File: src/rtl/mux4way_arb.sv
// 4-way packet-aware round-robin arbiter with a single registered output stage.
module mux4way_arb #(
  parameter int unsigned WIDTH = 16
) (
  input  logic             clk,
  input  logic             rst_n,
  input  logic [3:0]       in_valid,
  input  logic [WIDTH-1:0] in_data_a,
  input  logic [WIDTH-1:0] in_data_b,
  input  logic [WIDTH-1:0] in_data_c,
  input  logic [WIDTH-1:0] in_data_d,
  input  logic [3:0]       in_last,
  output logic [3:0]       in_ready,
  output logic             out_valid,
  output logic [WIDTH-1:0] out_data,
  output logic             out_last,
  output logic [1:0]       out_sel,
  input  logic             out_ready
);

  localparam logic [0:0] IDLE = 1'b0;
  localparam logic [0:0] LOCK = 1'b1;

  logic [0:0]       r_state;
  logic [1:0]       r_ptr;
  logic [1:0]       r_lk;
  logic             r_out_valid;
  logic [WIDTH-1:0] r_out_data;
  logic             r_out_last;
  logic [1:0]       r_out_sel;

  logic [0:0]       w_state_nxt;
  logic [1:0]       w_ptr_nxt;
  logic [1:0]       w_lk_nxt;
  logic             w_load_en;
  logic             w_any;
  logic [1:0]       w_grant;
  logic [1:0]       w_idx;
  logic [1:0]       w_sel;
  logic             w_xfer;
  logic [3:0]       w_in_ready;
  logic [WIDTH-1:0] w_data_sel;

  assign w_load_en = !r_out_valid || out_ready;
  assign w_any     = |in_valid;

  // Round-robin search starting at ptr; lowest offset with valid wins
  always_comb begin
    w_grant = r_ptr;
    w_idx   = r_ptr;
    for (int k = 3; k >= 0; k--) begin
      w_idx = r_ptr + 2'(k);
      if (in_valid[w_idx]) w_grant = w_idx;
    end
  end

  // State register: arbitration state, pointer, lock channel
  always_ff @(posedge clk or negedge rst_n) begin
    if (!rst_n) begin
      r_state <= IDLE;
      r_ptr   <= 2'd0;
      r_lk    <= 2'd0;
    end else begin
      r_state <= w_state_nxt;
      r_ptr   <= w_ptr_nxt;
      r_lk    <= w_lk_nxt;
    end
  end

  // Next-state, accept vector and transfer decode
  always_comb begin
    w_state_nxt = r_state;
    w_ptr_nxt   = r_ptr;
    w_lk_nxt    = r_lk;
    w_in_ready  = 4'b0000;
    w_sel       = w_grant;
    w_xfer      = 1'b0;
    case (r_state)
      IDLE: begin
        if (w_load_en && w_any) begin
          w_in_ready[w_grant] = 1'b1;
          w_xfer              = 1'b1;
          if (in_last[w_grant]) begin
            w_ptr_nxt = w_grant + 2'd1;
          end else begin
            w_state_nxt = LOCK;
            w_lk_nxt    = w_grant;
          end
        end
      end
      LOCK: begin
        w_sel            = r_lk;
        w_in_ready[r_lk] = w_load_en;
        if (w_load_en && in_valid[r_lk]) begin
          w_xfer = 1'b1;
          if (in_last[r_lk]) begin
            w_state_nxt = IDLE;
            w_ptr_nxt   = r_lk + 2'd1;
          end
        end
      end
      default: begin
        w_state_nxt = IDLE;
      end
    endcase
  end

  // Payload mux for the selected channel
  always_comb begin
    w_data_sel = in_data_a;
    case (w_sel)
      2'd0:    w_data_sel = in_data_a;
      2'd1:    w_data_sel = in_data_b;
      2'd2:    w_data_sel = in_data_c;
      default: w_data_sel = in_data_d;
    endcase
  end

  // Output register stage: load on transfer, drain when consumed
  always_ff @(posedge clk or negedge rst_n) begin
    if (!rst_n) begin
      r_out_valid <= 1'b0;
      r_out_data  <= '0;
      r_out_last  <= 1'b0;
      r_out_sel   <= 2'd0;
    end else if (w_xfer) begin
      r_out_valid <= 1'b1;
      r_out_data  <= w_data_sel;
      r_out_last  <= in_last[w_sel];
      r_out_sel   <= w_sel;
    end else if (w_load_en) begin
      r_out_valid <= 1'b0;
    end
  end

  // Accept is forced low while reset is held
  assign in_ready  = rst_n ? w_in_ready : 4'b0000;
  assign out_valid = r_out_valid;
  assign out_data  = r_out_data;
  assign out_last  = r_out_last;
  assign out_sel   = r_out_sel;

endmodule

File: config.mk
export PLATFORM = ihp-sg13g2
export DESIGN_NAME = mux4way_arb
export DESIGN_NICKNAME = d
export VERILOG_FILES = /design/src/rtl/mux4way_arb.sv
export SDC_FILE = /design/constraint.sdc
export NUM_CORES = 1
export LEC_CHECK = 0
export CAP_MARGIN = 25
export CORE_MARGIN = 20
export CORE_UTILIZATION = 60
export DETAILED_ROUTE_END_ITERATION = 10
export DONT_BUFFER_PORTS = 1
export PLACE_DENSITY = 0.76
export SYNTH_ARGS = -nofsm -noshare
export SYNTH_HDL_FRONTEND = slang
export SYNTH_SLANG_ARGS = --single-unit
File: constraint.sdc
create_clock -name clk -period 2.9 [get_ports clk]
set_input_delay 0.145 -clock clk [delete_from_list [all_inputs] [get_ports clk]]
set_output_delay 0.145 -clock clk [all_outputs]
set_load 0.01 [all_outputs]
======== Yosys cells after proc, flatten, opt, wreduce, memory -nomap -nowiden ========
Index checks and enable logic that the tools add are counted.
word-level totals
  bits in registers ....................... 25
  input port bits ......................... 75
  output and inout port bits .............. 24
  word-level logic and storage cells ...... 85
operators by class
  $add $sub $neg .......................... 5
  $lt $le $gt $ge ......................... 9
  eq/ne operators ......................... 6
  multiplexer cells ....................... 44
  bitwise logic cells ..................... 3
  reductions and logical operators ........ 11
operator list
  cell                   number
  $pmux W16 S3           1
  $lt A2 B3 Y1 const B   7
  $mux W1                18
  $mux W2                9
  $bmux W1 S2            8
  $mux W4                2
  $pmux W4 S2            1
  $add A2 B1 Y2 const B  3
  $add A2 B2 Y2 const B  2
  $and A4 B4 Y4          1
  $demux W1 S2           2
  $ge A2 B1 Y1 const B   2
  $logic_and A1 B1 Y1    4
  $ne A2 B1 Y1 const B   2
  $ne A2 B2 Y1 const B   2
  $pmux W1 S2            2
  $pmux W2 S2            1
  $reduce_and A4 Y1      1
  $reduce_or A4 Y1       1
  $reduce_and A3 Y1      1
  $eq A2 B1 Y1 const B   1
  $eq A2 B2 Y1 const B   1
  $logic_not A2 Y1       1
  $not A1 Y1             2
  3 further kinds        3

======== Longest topological paths before layout ========
Gate-level depths: netlist (run 1).
  word-level depth ........................ 14
  mapped depth ............................ 9

======== Worst setup path after synthesis (run 1) ========
OpenSTA, ideal clock, no wires.
  path kind ............................... reg2reg
  start ................................... register r_ptr[1]
  end ..................................... register r_ptr[1]
  arrival time ............................ 1.235 ns
  setup slack ............................. 1.542 ns
  stages on the path, launching flop included .. 8
  buffers on the path ..................... 1
  period minus slack after synthesis ...... 1.358 ns
  path through ............................ dfrbpq_1 > and2_1 > o21ai_1 > a221oi_1 > buf_2 > mux4_1 > a22oi_1 > mux2_1
on the way
  cells in the longest elaborated chain, start to end .. 11
RTL lines
  item                                                     RTL line  text
  start, declared                                          25        logic [1:0] r_ptr;
  start signal, assigned                                   65        r_ptr <= w_ptr_nxt;
  $add A2 B2 Y2                                            52        w_idx = r_ptr + 2'(k);
  $bmux W1 S2                                              53        if (in_valid[w_idx]) w_grant = w_idx;
  $mux W1 (not written as such)                            53
  $mux W2 (3 in series)                                    53
  $mux W2 (*)                                              53
  $add A2 B1 Y2 / $bmux W1 S2 (equally long branches)      84, 83
  $mux W2 / $mux W1 (equally long branches)                83        if (in_last[w_grant]) begin
  $mux W2 / $ne A2 B2 Y1 (equally long branches)           -
  $pmux W2 S2 / $reduce_and A4 Y1 (equally long branches)  -
Every way passes the cells marked *; elsewhere a longest branch is shown, timed or not. The select of a mux whose other input is x is not followed.
A chain may end at the register's enable or synchronous reset.

======== Final worst setup path (run 1) ========
Same ends and word-level chain as after synthesis.

==> metrics.csv, run 1 <==
stage;metric;value;unit
layout;Nets;374;
global_routing;total track usage;9.15;%
critical_path;Worst setup EP type;register;
synthesis;number of synthesized register bits;25;
synthesis;cells after synthesis;291;
layout;Area Overhead vs Synth;1.92;%
timing;worst slew pin tran;0.632;ns
placement;Post-Place Worst Slack;1.00;ns
pwr;LEAKAGE;148;nW
global_routing;largest net degree at the start of global routing;30;
floorplanning;Die H;119;µm
timing;Final Setup Violations;0;
synthesis;synthesized area per cell;13.0;µm²
layout;share of cells above drive strength 1;1.67;%
clock_network;PostCTS Resize Cnt;0;
clock_network;CTS root buffer;buf_4;
critical_path;FF-to-FF setup slack;1.0;ns
drt;first-pass iteration count of the detailed router;4;
synthesis;Synth Net Count;366;
floorplanning;num rows;20;
drt;Metal3 Wirelength;4390;µm
drt;# DRC;0;
global_routing;first-pass GRT wire length;14400;µm
synthesis;sequential area share after synthesis;32.4;%
worst_hold_path;Worst Hold Class;input pin to async pin;
critical_path;Worst path max stage delay;0.54;ns
global_routing;GRT overflow;0;
synthesis;mapped cell area;3780;µm²
clock_network;CTS Buffer Depth;2;
timing;slew margin rel.;74.8;%
clock_network;clock sinks;25;
critical_path;slowest CP cell;a221oi_1;
floorplanning;IO Count;99;
drt;Starting DRT DRC Count;131;
placement;PortBufs;0;
timing;final period utilization;65.6;%
layout;Ant. Diodes;0;
timing;Final min period;1.90;ns
drt;wire length per cell;32.1;µm
drt;via density per instance;7.17;
drt;DRT Wirelength;9640;µm
pwr;PD cells;505;nW/µm²
synthesis;Ys Warns;1;
floorplanning;Core ar.;5990;µm²
critical_path;launching point of the worst reg2reg path;r_ptr[1]$_DFFE_PN0P_;
timing;final hold vios;0;
drt;routed length on Metal2;4700;µm
placement;gp weighted congestion;0.536;
critical_path;r2r worst-path depth;6;
timing;max-fanout violation count;0;
run;Max-Cap Viols;0;
floorplanning;die area;14300;µm²
floorplanning;Die Span X;119;µm
critical_path;Critical Path Fanout Max;8;
timing;setup slack after layout;0.997;ns
clock_network;Post-CTS Setup Inserts;0;
clock_network;Worst-path clk slew;0.06;ns
timing;RSZ-0062 raised after global routing;false;
drt;DR WL Metal4;554;µm
pwr;worst vdd ir;4.00;mV
global_routing;antenna violations before repair;0;
critical_path;Worst setup SP type;register;
synthesis;synth unique cells;26;
timing;Final Skew;0.0140;ns
clock_network;Worst-Skew Late Latency;0.20;ns
critical_path;Worst EP required;2.99;ns
clock_network;CTS H-tree lvls;2;
drt;antenna-violating nets left;0;
critical_path;CP arrival;2.00;ns
floorplanning;Starting Density;63.2;%
timing;fin. max-slew vios;0;
critical_path;r2r endpoint;r_ptr[1]$_DFFE_PN0P_;
critical_path;crit-path cells;and2_1 -> o21ai_1 -> a221oi_1 -> mux4_1 -> a22oi_1 -> mux2_1;
clock_network;hold_buf cts;0;
floorplanning;Well Taps;0;
clock_network;CTS tree;done;
clock_network;TritonCTS Buffers;5;
critical_path;Top Family by Delay on Critical Path;compound AO/OA/AOI/OAI gates;
global_routing;vias in the first global route;2096;
drt;Via Count;2151;
critical_path;worst path bufs/invs;0;
placement;DPL Wire Length;7920;µm
timing;setup TNS;0;ns
status;status;finished, final reports clean;
critical_path;critical path type;register to register;
timing;Max Clock Freq;526;MHz
## flip-flops by register name (all words and copies together) (netlist names)
name and flops:
r_ptr 2, out_valid 1, out_last 1, out_sel 2
out_data 16, r_state 1, r_lk 2
## worst register-to-register path, stage by stage (launching register included)
cell and delay [ns]:
dfrbpq_1 0.27, and2_1 0.14, o21ai_1 0.07, a221oi_1 0.54, mux4_1 0.40, a22oi_1 0.19, mux2_1 0.20
## cell usage after synthesis
| master | n | area [µm²] |
|---|---|---|
| nor2_1 | 10 | 72.6 |
| nor4_1 | 1 | 10.9 |
| a21o_1 | 2 | 25.4 |
| dfrbpq_1 | 25 | 1220 |
| o21ai_1 | 33 | 299 |
| buf_1 | 19 | 138 |
| a21oi_1 | 7 | 63.5 |
| and2_1 | 7 | 63.5 |
| inv_1 | 43 | 234 |
| or2_1 | 3 | 27.2 |
| nor2b_1 | 9 | 81.6 |
| mux4_1 | 1 | 38.1 |
| nand2b_1 | 13 | 118 |
| nand3b_1 | 2 | 25.4 |
| xnor2_1 | 1 | 14.5 |
| nor3_1 | 13 | 118 |
| or3_1 | 2 | 25.4 |
| buf_2 | 4 | 36.3 |
| nand2_1 | 7 | 50.8 |
| a221oi_1 | 19 | 276 |
| a22oi_1 | 46 | 499 |
| and4_1 | 1 | 14.5 |
| mux2_1 | 7 | 127 |
| buf_8 | 1 | 23.6 |
| and3_1 | 11 | 140 |
| nand3_1 | 4 | 36.3 |
## cell type report
type                            instances  area (µm²)
Fill cell                             322        2130
Multi-Input combinational cell        199        2130
Clock inverter                          3        16.3
Clock buffer                            5        72.6
Timing Repair Buffer                   25         181
Inverter                               43         234
Sequential cell                        25        1220
## through the flow
stage	cells	area (µm²)	hold WS, ns	total power, mW	utilization [%]
2_1_floorplan	291	3780	0.242	1.57	-
3_3_place_gp	292	3770	0.253	1.78	62.9
3_5_place_dp	292	3770	0.258	1.80	62.9
4_1_cts	300	3860	0.0492	1.95	64.4
5_1_grt	300	3860	0.0366	2.09	64.4
6_report	300	3860	0.0370	1.95	64.4
## cell usage in the layout (no fill, tap or decap), types with 5 or more instances in the layout
| cell type | count |
|---|---|
| a21oi_1 | 7 |
| buf_1 | 25 |
| and2_1 | 7 |
| mux2_1 | 7 |
| o21ai_1 | 33 |
| a221oi_1 | 19 |
| nor2b_1 | 9 |
| nand2_1 | 7 |
| and3_1 | 11 |
| nor2_1 | 10 |
| nand2b_1 | 13 |
| dfrbpq_1 | 25 |
| a22oi_1 | 46 |
| inv_1 | 46 |
| nor3_1 | 13 |
| buf_4 | 5 |
## worst max-delay path by stage
stage                              start  cells past startpoint                   end
detailed placement  r_ptr[1]$_DFFE_PN0P_                      6  r_ptr[1]$_DFFE_PN0P_
finish              r_ptr[1]$_DFFE_PN0P_                      6  r_ptr[1]$_DFFE_PN0P_
global route        r_ptr[1]$_DFFE_PN0P_                      6  r_ptr[1]$_DFFE_PN0P_
floorplan           r_ptr[1]$_DFFE_PN0P_                      7  r_ptr[1]$_DFFE_PN0P_
global placement    r_ptr[1]$_DFFE_PN0P_                      6  r_ptr[1]$_DFFE_PN0P_
CTS                 r_ptr[1]$_DFFE_PN0P_                      6  r_ptr[1]$_DFFE_PN0P_
## metal layers
metal	track usage [%]	up-vias	part of all wire [%]
Metal4	0.170	0	5.7
Metal5	0	-	0
Metal1	-	1094	-
Metal3	14.5	90	46
Metal2	23.0	967	49
## logic make-up after synthesis
family / after synthesis / share of synthesized area [%]
xor gates and xnor gates: 1 / 0.384
and+or+nand+nor: 83 / 20.7
buffers and inverters: 67 / 11.4
AOI/OAI and AO/OA: 107 / 30.7
DFF: 25 / 32.4
muxes: 8 / 4.36
## where the power goes
part	switching [mW]	internal, mW
Combinational	0.568	0.387
Clock	0.0813	0.0670
Sequential	0.120	0.725
Total	0.770	1.18
Power figures use the tool's default switching activity.
==> inputs of run 2 (changes only) <==
Settings changed: ABC_AREA from default to 1, CORE_UTILIZATION 60 to 58, PLACE_DENSITY 0.76 to 0.77.
Clock period 2.9 ns to 1.6 ns, I/O delays scaled along.
==> run 2 against run 1 <==
  * Sequential share of layout area fell by 2.1 points
  * Non-clock buffer count increased by 21
  * Die area up 0.94%
  * Core utilization up 4.4 points
  * Worst setup slack worse by 0.93 ns
  * Area after synthesis fell by 2.0%
  * Synthesized cell count is 9.6% higher
  * Highest routed layer unchanged
  * Cell area grew 7.4%
  * Largest cell class unchanged
  * Maximum frequency grew 24%
==> metrics.csv, run 2 <==
stage;metric;value;unit;change
timing;Final Setup Violations;0;;unchanged
critical_path;FF-to-FF setup slack;0.07;ns;was 1.0 ns
layout;register area;1230;µm²;was 1220 µm²
drt;# DRC;0;;unchanged
floorplanning;Well Taps;0;;unchanged
placement;PortBufs;0;;unchanged
floorplanning;num rows;20;;unchanged
synthesis;Yosys top cell area share;33.0;%;was 32.4%
global_routing;antenna violations before repair;0;;unchanged
status;status;finished, final reports clean;;unchanged
clock_network;CTS tree;done;;unchanged
critical_path;CP arrival;1.62;ns;was 2.00 ns
floorplanning;Core ar.;6020;µm²;was 5990 µm²
critical_path;r2r worst-path depth;15;;was 6
drt;Via Count;2242;;was 2151
critical_path;slowest CP cell;dfrbpq_2;;was a221oi_1
placement;DPL Wire Length;7650;µm;was 7920 µm
clock_network;CTS H-tree lvls;2;;unchanged
synthesis;Synth top cells by count;58 x nand2_1, 55 x nand3_1, 49 x nor2_1;;was 46 x a22oi_1, 43 x inv_1, 33 x o21ai_1
layout;Nets;428;;was 374
floorplanning;Die Span X;120;µm;was 119 µm
synthesis;number of synthesized register bits;25;;unchanged
floorplanning;die area;14400;µm²;was 14300 µm²
critical_path;crit-path cells;buf_1 -> nand2_1 -> nand2_1 -> nand2_2 -> nand2_1 -> nor2b_2 -> nand3_1 -> buf_2 -> nand2_2 -> nand2b_1 -> nand3_1 -> nand3_1 -> buf_1 -> nand3_1 -> nand2_1;;was and2_1 -> o21ai_1 -> a221oi_1 -> mux4_1 -> a22oi_1 -> mux2_1
clock_network;clock sinks;25;;unchanged
timing;Final Skew;0.00636;ns;was 0.0140 ns
global_routing;first-pass GRT wire length;14200;µm;was 14400 µm
drt;antenna-violating nets left;0;;unchanged
worst_hold_path;Hold Path Sink;out_data[0]$_DFFE_PN0P_;;
synthesis;mapped cell area;3710;µm²;was 3780 µm²
timing;final period utilization;95.7;%;was 65.6%
layout;Area Overhead vs Synth;11.7;%;was 1.92%
layout;Ant. Diodes;0;;unchanged
clock_network;CTS root buffer;buf_4;;unchanged
critical_path;r2r endpoint;r_ptr[1]$_DFFE_PN0P_;;unchanged
synthesis;sequential area share after synthesis;33.0;%;was 32.4%
floorplanning;Die H;120;µm;was 119 µm
critical_path;Worst EP required;1.69;ns;was 2.99 ns
clock_network;Worst-path clk slew;0.06;ns;about the same
drt;routed length on Metal2;4900;µm;was 4700 µm
synthesis;ys flop type;dfrbpq_1;;unchanged
layout;Util after Layout;68.8;%;was 64.4%
clock_network;TritonCTS Buffers;5;;unchanged
timing;max-fanout violation count;0;;unchanged
placement;gp weighted congestion;0.604;;was 0.536
drt;via density per instance;6.33;;was 7.17
clock_network;Worst-Skew Late Latency;0.20;ns;about the same
critical_path;worst path bufs/invs;3;;was 0
timing;fin. max-slew vios;0;;unchanged
timing;final hold vios;0;;unchanged
synthesis;ranking of synthesized cells by area;dfrbpq_1 33%, nand3_1 13%, nand2_1 11%;;was dfrbpq_1 32%, a22oi_1 13%, o21ai_1 7.9%
timing;Max Clock Freq;653;MHz;was 526 MHz
drt;Starting DRT DRC Count;139;;was 131
critical_path;launching point of the worst reg2reg path;r_ptr[0]$_DFFE_PN0P_;;was r_ptr[1]$_DFFE_PN0P_
critical_path;Critical Path Fanout Max;5;;was 8
timing;setup TNS;0;ns;unchanged
drt;top sig layer;Metal4;;unchanged
layout;most common cell after layout, fill and taps aside;nand3_1;;
layout;share of cells above drive strength 1;13.8;%;was 1.67%
global_routing;GRT overflow;0;;unchanged
timing;RSZ-0062 raised after global routing;true;;was false
synthesis;top-count cell post-synth;nand2_1;;was a22oi_1
synthesis;synth unique cells;22;;was 26
timing;worst slew pin tran;0.262;ns;was 0.632 ns
timing;worst hold slack;0.0890;ns;was 0.0370 ns
synthesis;Synth Net Count;394;;was 366
clock_network;CTS Buffer Depth;2;;unchanged
synthesis;Ys Warns;1;;unchanged
critical_path;Top Family by Delay on Critical Path;simple AND/OR/NAND/NOR gates;;was compound AO/OA/AOI/OAI gates
drt;wire length per cell;27.0;µm;was 32.1 µm
worst_hold_path;hold path depth;4;;
run;Max-Cap Viols;0;;unchanged
synthesis;Yosys top cell by area;dfrbpq_1;;unchanged
floorplanning;Starting Density;61.6;%;was 63.2%
drt;Metal3 Wirelength;4240;µm;was 4390 µm
timing;slew margin rel.;89.6;%;was 74.8%
layout;Multi-input gate area;2170;µm²;was 2130 µm²
floorplanning;IO Count;99;;unchanged
critical_path;Worst setup EP type;register;;unchanged
synthesis;synthesized area per cell;11.6;µm²;was 13.0 µm²
drt;DRT Wirelength;9570;µm;was 9640 µm
timing;Final min period;1.53;ns;was 1.90 ns
drt;DR WL Metal4;436;µm;was 554 µm
drt;first-pass iteration count of the detailed router;4;;unchanged
worst_hold_path;Hold Crit Start;in_data_b[0];;
layout;max FFs per register;16;;unchanged
global_routing;total track usage;8.90;%;was 9.15%
critical_path;Worst path max stage delay;0.22;ns;was 0.54 ns
synthesis;cells after synthesis;319;;was 291
worst_hold_path;Worst Hold Class;input pin to register;;was input pin to async pin
critical_path;Worst setup SP type;register;;unchanged
layout;most frequent cells in the layout;55 x nand3_1, 52 x nand2_1, 47 x nor2_1;;was 46 x inv_1, 46 x a22oi_1, 33 x o21ai_1
layout;Fillers;336;;was 322
critical_path;critical path type;register to register;;unchanged
global_routing;largest net degree at the start of global routing;18;;was 30
global_routing;vias in the first global route;2166;;was 2096
[run 2: timing repair]
item	in CTS	in global routing
endpoints found under the setup margin	14	26
pin swaps	0	8
endpoints found under the hold margin	17	0
gates resized for setup	6	30
setup buffers	0	5
hold buffers	2	0
[run 2: area by class of cell]
class / instances / area share, %
clock buffer: 5 / 1.75
clock inverter: 3 / 0.394
inverter: 30 / 4.03
multi-input combinational: 245 / 52.3
sequential: 25 / 29.6
timing repair buffer: 46 / 11.9
[run 2: how the worst max path moves through the flow]
stage                                    start                  endpoint  slack (ns)  depth (start not counted)
final                     r_ptr[0]$_DFFE_PN0P_      r_ptr[1]$_DFFE_PN0P_        0.07                         15
after global placement    r_ptr[0]$_DFFE_PN0P_  out_data[10]$_DFFE_PN0P_        0.04                         15
after CTS                 r_ptr[0]$_DFFE_PN0P_               in_ready[1]        0.03                         13
after floorplan           r_ptr[0]$_DFFE_PN0P_  out_data[13]$_DFFE_PN0P_        0.19                         15
after global routing      r_ptr[0]$_DFFE_PN0P_      r_ptr[1]$_DFFE_PN0P_       -0.07                         16
after detailed placement  r_ptr[0]$_DFFE_PN0P_   out_data[5]$_DFFE_PN0P_       -0.05                         15
[run 2: cells by family (layout without fill, tap and decap cells)]
family	count (synthesis)	in the layout	synth area share, %
buffers and inverters	49	84	9.83
and+or+nand+nor	215	215	49.4
DFF	25	25	33.0
xor gates and xnor gates	3	3	1.17
AOI/OAI and AO/OA	27	27	6.60
[run 2: per-stage QoR]
step                worst slack (ns)  cells  cell area, µm²
floorplan                      0.194    319            3710
global placement              0.0362    337            3800
detailed placement           -0.0453    337            3800
CTS                           0.0296    347            3940
global route                 -0.0703    354            4140
finish                        0.0682    354            4140
[run 2: layer usage]
metal   track usage, %  vias up
Metal5               0        -
Metal4               0        0
Metal3            13.8       99
Metal2            23.0      990
Metal1               -     1153
[run 2: worst register-to-register path, stage delays in order, from the launching register on]
cell,delay [ns]
dfrbpq_2,0.22
buf_1,0.09
nand2_1,0.05
nand2_1,0.09
nand2_2,0.06
nand2_1,0.07
nor2b_2,0.06
nand3_1,0.11
buf_2,0.12
nand2_2,0.06
nand2b_1,0.07
nand3_1,0.06
nand3_1,0.17
buf_1,0.11
nand3_1,0.04
nand2_1,0.05
Power of run 2 is left out: the tool's default activity adds up to more than one toggle a clock period on the data nets, which glitch-free logic cannot reach.
